===== config.mk =====
export PLATFORM = ihp-sg13g2
export DESIGN_NAME = shift_seq_ctrl
export DESIGN_NICKNAME = d
export VERILOG_FILES = /design/src/rtl/shift_seq_ctrl.sv
export SDC_FILE = /design/constraint.sdc
export NUM_CORES = 1
export LEC_CHECK = 0
export BUFFER_PORTS_ARGS = -buffer_cell sg13g2_buf_2
export CAP_MARGIN = 20
export CORE_AREA = 30 30 93 96
export CTS_CLUSTER_SIZE = 7
export DETAILED_ROUTE_END_ITERATION = 7
export DIE_AREA = 0 0 123 126
export PLACE_DENSITY = 0.46
export SLEW_MARGIN = 10
export SYNTH_ARGS = -nofsm -noshare
export SYNTH_HDL_FRONTEND = slang
export SYNTH_SLANG_ARGS = --single-unit

===== constraint.sdc =====
create_clock -name clk -period 1.1 [get_ports clk]
set_input_delay 0.11 -clock clk [delete_from_list [all_inputs] [get_ports clk]]
set_output_delay 0.11 -clock clk [all_outputs]
set_load 0.02 [all_outputs]

===== src/rtl/shift_seq_ctrl.sv =====
// shift_seq_ctrl: round-robin two-requester word serializer.
// A granted N-bit word is shifted out MSB first under a valid/ready
// handshake, followed by a one-cycle done pulse.
// Optional feature macro: SHIFT_SEQ_CTRL_PARITY_EN appends an even-parity
// bit (XOR of the loaded word) after the last data bit.
// Reset: clr, synchronous, active-low.
module shift_seq_ctrl #(
  parameter int N = 4
) (
  input  logic         clk,
  input  logic         clr,
  input  logic         req_a,
  input  logic [N-1:0] data_a,
  input  logic         req_b,
  input  logic [N-1:0] data_b,
  output logic         gnt_a,
  output logic         gnt_b,
  output logic         ser_out,
  output logic         ser_valid,
  input  logic         ser_rdy,
  output logic         busy,
  output logic         done
);

  localparam int CW = $clog2(N + 1);

`ifdef SHIFT_SEQ_CTRL_PARITY_EN
  typedef enum logic [1:0] {IDLE = 2'd0, SHIFT = 2'd1, DONE = 2'd2, PAR = 2'd3} state_t;
`else
  typedef enum logic [1:0] {IDLE = 2'd0, SHIFT = 2'd1, DONE = 2'd2} state_t;
`endif

  state_t          state;
  state_t          state_nxt;
  logic [N-1:0]    sreg;
  logic [CW-1:0]   cnt;
  logic            last_b;     // 1: B was served last, so A wins a tie
  logic            accept;
  logic            win_a;
  logic            last_bit;
`ifdef SHIFT_SEQ_CTRL_PARITY_EN
  logic            par_bit;
`endif

  assign win_a    = req_a && (!req_b || last_b);
  assign last_bit = (cnt == CW'(N - 1));

  // State register.
  always_ff @(posedge clk) begin
    // NOTE: sequential state uses non-blocking assignments so every flop
    // samples pre-edge values regardless of statement order.
    if (!clr) state <= IDLE;
    else      state <= state_nxt;
  end

  // Next-state decode plus state-derived outputs (no input-to-output paths).
  always_comb begin
    // NOTE: every signal gets a default first so no path leaves it
    // unassigned, which would otherwise infer a latch.
    state_nxt = state;
    accept    = 1'b0;
    busy      = (state != IDLE);
    done      = 1'b0;
    ser_valid = 1'b0;
    ser_out   = 1'b0;
    case (state)
      IDLE: begin
        if (req_a || req_b) begin
          accept    = 1'b1;
          state_nxt = SHIFT;
        end
      end
      SHIFT: begin
        ser_valid = 1'b1;
        ser_out   = sreg[N-1];
        if (ser_rdy && last_bit) begin
`ifdef SHIFT_SEQ_CTRL_PARITY_EN
          state_nxt = PAR;
`else
          state_nxt = DONE;
`endif
        end
      end
`ifdef SHIFT_SEQ_CTRL_PARITY_EN
      PAR: begin
        ser_valid = 1'b1;
        ser_out   = par_bit;
        if (ser_rdy) state_nxt = DONE;
      end
`endif
      DONE: begin
        done      = 1'b1;
        state_nxt = IDLE;
      end
      default: state_nxt = IDLE;
    endcase
  end

  // Datapath: word load on accept, shift on each accepted bit, grant pulses.
  always_ff @(posedge clk) begin
    // NOTE: the shift register is cleared on reset so an aborted word can
    // never reappear on ser_out after reset is released.
    if (!clr) begin
      sreg   <= '0;
      cnt    <= '0;
      gnt_a  <= 1'b0;
      gnt_b  <= 1'b0;
      last_b <= 1'b1;
`ifdef SHIFT_SEQ_CTRL_PARITY_EN
      par_bit <= 1'b0;
`endif
    end else begin
      gnt_a <= 1'b0;
      gnt_b <= 1'b0;
      if (accept) begin
        sreg   <= win_a ? data_a : data_b;
        cnt    <= '0;
        gnt_a  <= win_a;
        gnt_b  <= !win_a;
        last_b <= !win_a;
`ifdef SHIFT_SEQ_CTRL_PARITY_EN
        par_bit <= win_a ? ^data_a : ^data_b;
`endif
      end else if (state == SHIFT && ser_rdy) begin
        sreg <= {sreg[N-2:0], 1'b0};
        cnt  <= cnt + 1'b1;
      end
    end
  end

endmodule


== Word-level counts from Yosys, hierarchy flattened ==
Index checks and enable logic that the tools add are counted.
Widths: inputs -> output; s select.
Operators by class
  add/subtract/negate cells: 1
  equal/unequal tests: 5
  mux-type cells: 11
  bitwise operators: 1
  reductions and logical operators: 13
Operators by type and width (count)
  $mux 4: 3
  $mux 1: 5
  $mux 2: 2
  $ne 2x2->1 const B: 2
  $pmux 2 s2: 1
  $reduce_and 2->1: 2
  $reduce_bool 2->1: 2
  $add 3x1->3 const B: 1
  $eq 3x2->1 const B: 1
  $logic_and 1x1->1: 3
  $eq 2x1->1 const B: 1
  $eq 2x2->1 const B: 1
  $logic_not 1->1: 2
  $logic_not 2->1: 1
  $logic_or 1x1->1: 2
  $reduce_or 2->1: 1
  $not 1->1: 1
Storage, ports and cells
  flip-flop bits (word level): 12
  bits of input ports: 13
  output and inout port bits: 6
  logic and storage cells: 37

== Longest topological paths before layout ==
Gate-level depths: netlist of run 1.
  depth in word-level cells: 5
  mapped depth: 4

== Least setup slack after synthesis of run 1 ==
Ideal clock, no wire load.
  path kind: reg-to-reg
  start: reg state[0]
  end: reg cnt[2]
  arrival time: 0.802 ns
  data required time: 0.980 ns
  slack: 0.177 ns
  cell stages (with the launch flop): 5
  clock period less this slack: 0.923 ns
  path through: dfrbpq_1 -> nor2b_2 -> nand4_1 -> xor2_1 -> nor2_2
On the way
  word-level cells in the longest chain between the ends: 3
  elaborated cells on any way between the ends: 5
Ends and longest elaborated chain
  start: declaration: RTL line 33  | state_t state;
  start signal: assignment: RTL line 53  | else state <= state_nxt;
  $logic_not 2->1: RTL line 66  | case (state)
  $mux 1: RTL line 66
  $reduce_or 2->1 (no source line)
  end signal: assignment: RTL line 126  | cnt <= cnt + 1'b1;
  end: declaration: RTL line 36  | logic [CW-1:0] cnt;
Several ways; a longest one is shown, not always the timed one.
A chain may end at the register's enable or synchronous reset.

== Final worst setup path of run 1 ==
  start: reg state[1]
  end: out busy
On the way
  word-level cells in the longest chain between the ends: 1
Ends and longest elaborated chain
  $reduce_bool 2->1: RTL line 62  | busy = (state != IDLE);
  end: declaration: RTL line 21  | output logic busy,
Every way passes these cells.

==> results of run 1 <==
final timing paths:
kind | endpoint | slack (ps) | cells past startpoint
hold reg to reg | state[1]$_SDFFE_PN0P_ | 310 | 1
setup reg to reg | cnt[2]$_SDFFE_PP0P_ | 140 | 4
setup / recovery | busy | 130 | 4
hold / removal | last_b$_SDFFE_PN1P_ | 90 | 2
flip-flops by register name (all words and copies together), names as in the netlist:
signal / count
sreg: 4
state: 2
gnt_a: 1
last_b: 1
gnt_b: 1
cnt: 3
kinds of logic (layout without fill, tap and decap cells):
group                  count (synthesis)  count (layout)
AND/OR/NAND/NOR                       37              37
other                                  1              12
XOR/XNOR                               3               3
buffers and inverters                  4              27
flip-flops                            12              12
AO/OA/AOI/OAI                         16              16
per-stage QoR:
stage / setup WS, ps / power, mW
2_1_floorplan: 177 / 0.700
3_3_place_gp: 174 / 0.748
3_5_place_dp: 162 / 0.749
4_1_cts: 116 / 0.889
5_1_grt: 51.0 / 0.917
6_report: 128 / 0.881
Yosys cell counts:
library cell  number  share of area (%)
a21o_1             1                1.1
a21oi_1            5                3.9
a22oi_1            3                2.8
and2_1             2                1.6
and3_1             2                2.2
buf_1              1               0.63
dfrbpq_1          12                 51
inv_1              3                1.4
nand2_1            5                3.1
nand2b_1           1               0.78
nand3_1            7                5.5
nand4_1            4                3.8
nor2_1             5                3.1
nor2_2             2                1.9
nor2b_1            3                2.4
nor2b_2            1                1.1
nor3_1             3                2.4
nor4_1             1               0.94
o21ai_1            7                5.5
or2_1              1               0.78
tiehi              1               0.63
xor2_1             3                3.8
per-layer routing:
metal,vias to the layer above,share of wire [%],global-route usage [%]
Metal5,-,0,0
Metal3,0,39,3.15
Metal4,0,0,0
Metal1,324,-,-
Metal2,239,61,6.75
final cells by class:
type	instances	area (um^2)	share of cell area, %
clock buffer	3	27.2	1.89
tie	12	87.1	6.04
inverter	3	16.3	1.13
sequential	12	588	40.8
multi-input combinational	56	539	37.4
timing repair buffer	21	185	12.8
worst reg2reg max path, stage delays in order (launching register included):
cell and delay (ps):
dfrbpq_1 270, nor2b_2 200, nand4_1 180, xor2_1 140, nor2_2 50
power by group:
group / internal [mW] / total [mW] / switching [mW]
Combinational: 0.0468 / 0.112 / 0.0649
Sequential: 0.613 / 0.625 / 0.0122
Clock: 0.0547 / 0.144 / 0.0891
==> impl_metrics.env, run 1 <==
export IMPL_synth_distinct_cells=22
export IMPL_cts_htree_levels=1
export IMPL_dr_wl_metal3_um=994
export IMPL_clock_root_buffer="buf_2"
export IMPL_wl_metal2_um=1530
export IMPL_path_delay_family="buffers and inverters"
export IMPL_clk_path_buf_depth=2
export IMPL_drive_above_1_share_pct=22.4
export IMPL_p_leak_nw=163
export IMPL_fin_crit_ps=972
export IMPL_die_area_um2=15500
export IMPL_ir_worst_vdd_mv=1.83
export IMPL_min_from="clr"
export IMPL_maxCapViolCount=0
export IMPL_synth_comb_area_leader="simple AND/OR/NAND/NOR gates"
export IMPL_finish_instance_area_um2=1440
export IMPL_path_cells="nor2_2 -> buf_1 -> inv_1 -> buf_2"
export IMPL_dp_cells=104
export IMPL_cellPowerDensity_nw_per_um2=610
export IMPL_arrival_ps=860
export IMPL_wl_per_cell_um=23.6
export IMPL_dpl_cell_area_um2=1420
export IMPL_route_metal4_wl_um=0
export IMPL_numCtsBuffers=3
export IMPL_cp_start_kind="flop"
export IMPL_hpwl_um=2100
export IMPL_cpPeakStageDelay_ps=260
export IMPL_io_buffer_count=18
export IMPL_die_w_um=123
export IMPL_grt_max_degree=9
export IMPL_path_buf_inv=3
export IMPL_skew_ps=4.95
export IMPL_yosysWarnings=1
export IMPL_clk_pin_slew_worst_paths_ps=70
export IMPL_grt_overflow=0
export IMPL_fmax_mhz=1030
export IMPL_yosys_mux_area_fraction_pct=0
export IMPL_firstDrtPassIters=2
export IMPL_mostFrequentLayoutCell="buf_2"
export IMPL_setup_violations=0
export IMPL_synthSimpleGateAreaFrac_pct=29.5
export IMPL_vias_per_cell=5.26
export IMPL_drt_iter0_drc=30
export IMPL_netlist_instances=73
export IMPL_synth_compound_area_share_pct=13.3
export IMPL_die_y_um=126
export IMPL_cp_startpoint="state[1]$_SDFFE_PN0P_"
export IMPL_clock_sinks=12
export IMPL_num_rows=17
export IMPL_synth_seq_area_share_pct=50.8
export IMPL_post_cts_resized=0
export IMPL_coreArea_um2=4010
export IMPL_fillers=276
export IMPL_diodes=0
export IMPL_hold_class="in2reg"
export IMPL_antenna_found_initial=0
export IMPL_route_detailed_drc=0
export IMPL_syn_area_um2=1160
export IMPL_worst_hold_slack_ps=93.6
export IMPL_finalHoldViolCount=0
export IMPL_drv_fanout=0
export IMPL_cts_tree="done"
export IMPL_end_kind="output pin"
export IMPL_insertion_delay_ps=170
export IMPL_stdcell_count=107
export IMPL_path_max_fanout=7
export IMPL_r2r_start="state[0]$_SDFFE_PN0P_"
export IMPL_worstMarginPinSlew_ps=285
export IMPL_cp_required_ps=990
export IMPL_postCtsSetupBuffers=0
export IMPL_num_nets_final=122
export IMPL_wl_um=2520
export IMPL_grt_pass1_vias=592
export IMPL_ant_nets=0
export IMPL_grt_first_pass_wirelength_um=3920
export IMPL_synth_xor_area_share_pct=3.76
export IMPL_io_pins=19
export IMPL_period_share_pct=88.4
export IMPL_crit_type="reg2out"
export IMPL_final_cell_mix="buf_2 (21), dfrbpq_1 (12), tiehi (12), nand3_1 (7), o21ai_1 (7)"
export IMPL_rsz0062_at_grt="false"
export IMPL_synth_seq_cells=12
export IMPL_outcome="complete, no violations"
export IMPL_vias=563
export IMPL_syn_avg_cell_area_um2=15.9
export IMPL_gr_usage_all_layers_pct=2.36
export IMPL_postCtsHoldBufs=0
export IMPL_slew_headroom_pct=88.6
export IMPL_initial_core_util_pct=28.9
export IMPL_well_tap_count=0
export IMPL_maxSlewViolCount=0
export IMPL_gp_congestion=0.482
export IMPL_timing_setup_tns_ps=0
export IMPL_fin_util_pct=36.0
export IMPL_crit_slowest_cell="dfrbpq_1"
export IMPL_areaGrowthSynthToFinish_pct=24.6
Note: power is estimated with default switching activity, not from simulation.
==> run 2, diff against run 1 <==
--- a/config.mk
+++ b/config.mk
@@ -8,6 +8,7 @@
 export BUFFER_PORTS_ARGS = -buffer_cell sg13g2_buf_2
 export CAP_MARGIN = 20
 export CORE_AREA = 30 30 93 96
+export CTS_CLUSTER_DIAMETER = 60
 export CTS_CLUSTER_SIZE = 7
 export DETAILED_ROUTE_END_ITERATION = 7
 export DIE_AREA = 0 0 123 126
==> constraint.sdc (replaced) <==
create_clock -name clk -period 0.95 [get_ports clk]
set_input_delay 0.095 -clock clk [delete_from_list [all_inputs] [get_ports clk]]
set_output_delay 0.095 -clock clk [all_outputs]
set_load 0.02 [all_outputs]
==> run 2 against run 1 <==
Critical path depth increased by 1; design area increased by 3.9%; first-iteration DRC count decreased by 40%; routed wire length grew 4.1%; sequential power is 16% higher; clock skew decreased by 2.5 ps; flip-flop and latch count is the same; final cell count increased by 4.7%; die area unchanged; non-clock buffer count increased by 5; worst hold slack better by 8.0 ps; power increased by 18%; critical endpoint unchanged.
==> impl_metrics.env, run 2 (synthesis results as in run 1) <==
export IMPL_route_metal4_wl_um=0
export IMPL_insertion_delay_ps=170
export IMPL_cp_start_kind="flop"
export IMPL_maxSlewViolCount=0
export IMPL_cts_htree_levels=1
export IMPL_cellPowerDensity_nw_per_um2=693
export IMPL_drt_iter0_drc=18
export IMPL_outcome="complete, no violations"
export IMPL_antenna_found_initial=0
export IMPL_gr_usage_all_layers_pct=2.42
export IMPL_cp_required_ps=850
export IMPL_crit_type="reg2out"
export IMPL_cts_tree="done"
export IMPL_clk_path_buf_depth=2
export IMPL_fin_crit_ps=885
export IMPL_r2r_setup_slack_ps=70
export IMPL_worst_hold_slack_ps=102
export IMPL_gp_congestion=0.483
export IMPL_r2r_start="state[0]$_SDFFE_PN0P_"
export IMPL_rsz0062_at_grt="false"
export IMPL_num_rows=17
export IMPL_p_leak_nw=157
export IMPL_largestRegisters="sreg: 4 flops, cnt: 3 flops, state: 2 flops"
export IMPL_end_kind="output pin"
export IMPL_coreArea_um2=4010
export IMPL_die_area_um2=15500
export IMPL_skew_ps=2.46
export IMPL_finalHoldViolCount=0
export IMPL_clock_root_buffer="buf_2"
export IMPL_initial_core_util_pct=28.9
export IMPL_io_pins=19
export IMPL_clk_pin_slew_worst_paths_ps=70
export IMPL_io_buffer_count=18
export IMPL_clock_sinks=12
export IMPL_crit_path_frequent_cell="buf_2"
export IMPL_cpPeakStageDelay_ps=210
export IMPL_min_from="data_a[2]"
export IMPL_hold_class="in2reg"
export IMPL_grt_pass1_vias=640
export IMPL_slew_headroom_pct=94.2
export IMPL_diodes=0
export IMPL_grt_first_pass_wirelength_um=4070
export IMPL_numCtsBuffers=3
export IMPL_areaGrowthSynthToFinish_pct=29.5
export IMPL_ir_worst_vdd_mv=2.47
export IMPL_holdPathEnd="sreg[2]$_SDFFE_PN0P_"
export IMPL_final_cell_mix="buf_2 (22), tiehi (12), dfrbpq_1 (11), nand3_1 (7), o21ai_1 (7)"
export IMPL_largest_register_ffs=4
export IMPL_wl_um=2620
export IMPL_r2r_end="sreg[1]$_SDFFE_PN0P_"
export IMPL_mostFrequentLayoutCell="buf_2"
export IMPL_vias_per_cell=5.32
export IMPL_timing_setup_tns_ps=0
export IMPL_wl_metal2_um=1580
export IMPL_wl_per_cell_um=23.4
export IMPL_fmax_mhz=1130
export IMPL_path_max_fanout=7
export IMPL_vias=596
export IMPL_grt_max_degree=9
export IMPL_maxCapViolCount=0
export IMPL_hpwl_um=2170
export IMPL_fillers=289
export IMPL_route_detailed_drc=0
export IMPL_firstDrtPassIters=3
export IMPL_die_y_um=126
export IMPL_num_nets_final=127
export IMPL_setup_violations=0
export IMPL_top_register="sreg"
export IMPL_whs_path_depth=3
export IMPL_postCtsHoldBufs=0
export IMPL_dr_wl_metal3_um=1050
export IMPL_period_share_pct=93.2
export IMPL_arrival_ps=790
export IMPL_drive_above_1_share_pct=24.1
export IMPL_die_w_um=123
export IMPL_drv_fanout=0
export IMPL_worstMarginPinSlew_ps=146
export IMPL_well_tap_count=0
export IMPL_ant_nets=0
export IMPL_r2r_cells=5
export IMPL_path_cells="buf_2 -> nor2_2 -> buf_8 -> inv_1 -> buf_2"
export IMPL_grt_overflow=0
export IMPL_crit_slowest_cell="dfrbpq_2"
run 2: changes by cell type in the layout (fill, tap and decap cells not counted):
cell	before	now
buf_1	3	6
buf_2	21	22
buf_8	0	1
dfrbpq_1	12	11
dfrbpq_2	0	1
run 2: through the flow:
| step | cells | total power [mW] | worst slack [ps] | utilization, % | instance area [um^2] |
|---|---|---|---|---|---|
| after global routing | 112 | 1.08 | 0.772 | 37.4 | 1500 |
| final | 112 | 1.04 | 64.8 | 37.4 | 1500 |
| after global placement | 107 | 0.873 | 39.8 | 35.9 | 1440 |
| after detailed placement | 107 | 0.873 | 42.9 | 35.9 | 1440 |
| after CTS | 110 | 1.04 | 18.7 | 36.7 | 1470 |
| after floorplan | 84 | 0.811 | 27.1 | - | 1240 |
run 2: per-layer routing:
layer / up-vias / part of all wire [%] / global-route usage [%]
Metal2: 262 / 60 / 6.75
Metal1: 334 / - / -
Metal5: - / 0 / 0
Metal3: 0 / 40 / 3.38
Metal4: 0 / 0 / 0
run 2: layout make-up:
type	count	area, um^2	share of cell area, %
Timing Repair Buffer	26	240	16.0
Multi-Input combinational cell	56	539	36.0
Sequential cell	12	590	39.3
Clock buffer	3	27.2	1.82
Tie cell	12	87.1	5.81
Inverter	3	16.3	1.09
run 2: how the worst max path moves through the flow:
stage,startpoint,endpoint,slack (ps),cells past startpoint
floorplan,state[0]$_SDFFE_PN0P_,cnt[2]$_SDFFE_PP0P_,30,4
global placement,state[0]$_SDFFE_PN0P_,sreg[0]$_SDFFE_PN0P_,40,6
detailed placement,state[0]$_SDFFE_PN0P_,sreg[0]$_SDFFE_PN0P_,40,6
CTS,state[0]$_SDFFE_PN0P_,busy,20,5
global route,state[0]$_SDFFE_PN0P_,busy,0.8,5
finish,state[0]$_SDFFE_PN0P_,busy,60,5
run 2: timing repair:
item	CTS	global route
hold endpoints to repair	0	0
gates resized for setup	2	2
setup endpoints to repair	1	3
setup buffers	0	2
run 2: critical path, delay by kind of cell, from the launching register on:
kind / cells / cell delay, ps
flip-flops: 1 / 210
AND/OR/NAND/NOR: 1 / 80
buffers and inverters: 4 / 330
run 2: power breakdown:
group          switching, mW  total (mW)  internal (mW)
Sequential            0.0129       0.723          0.710
Combinational         0.0800       0.146         0.0662
Clock                  0.105       0.169         0.0635
Total                  0.198        1.04          0.840
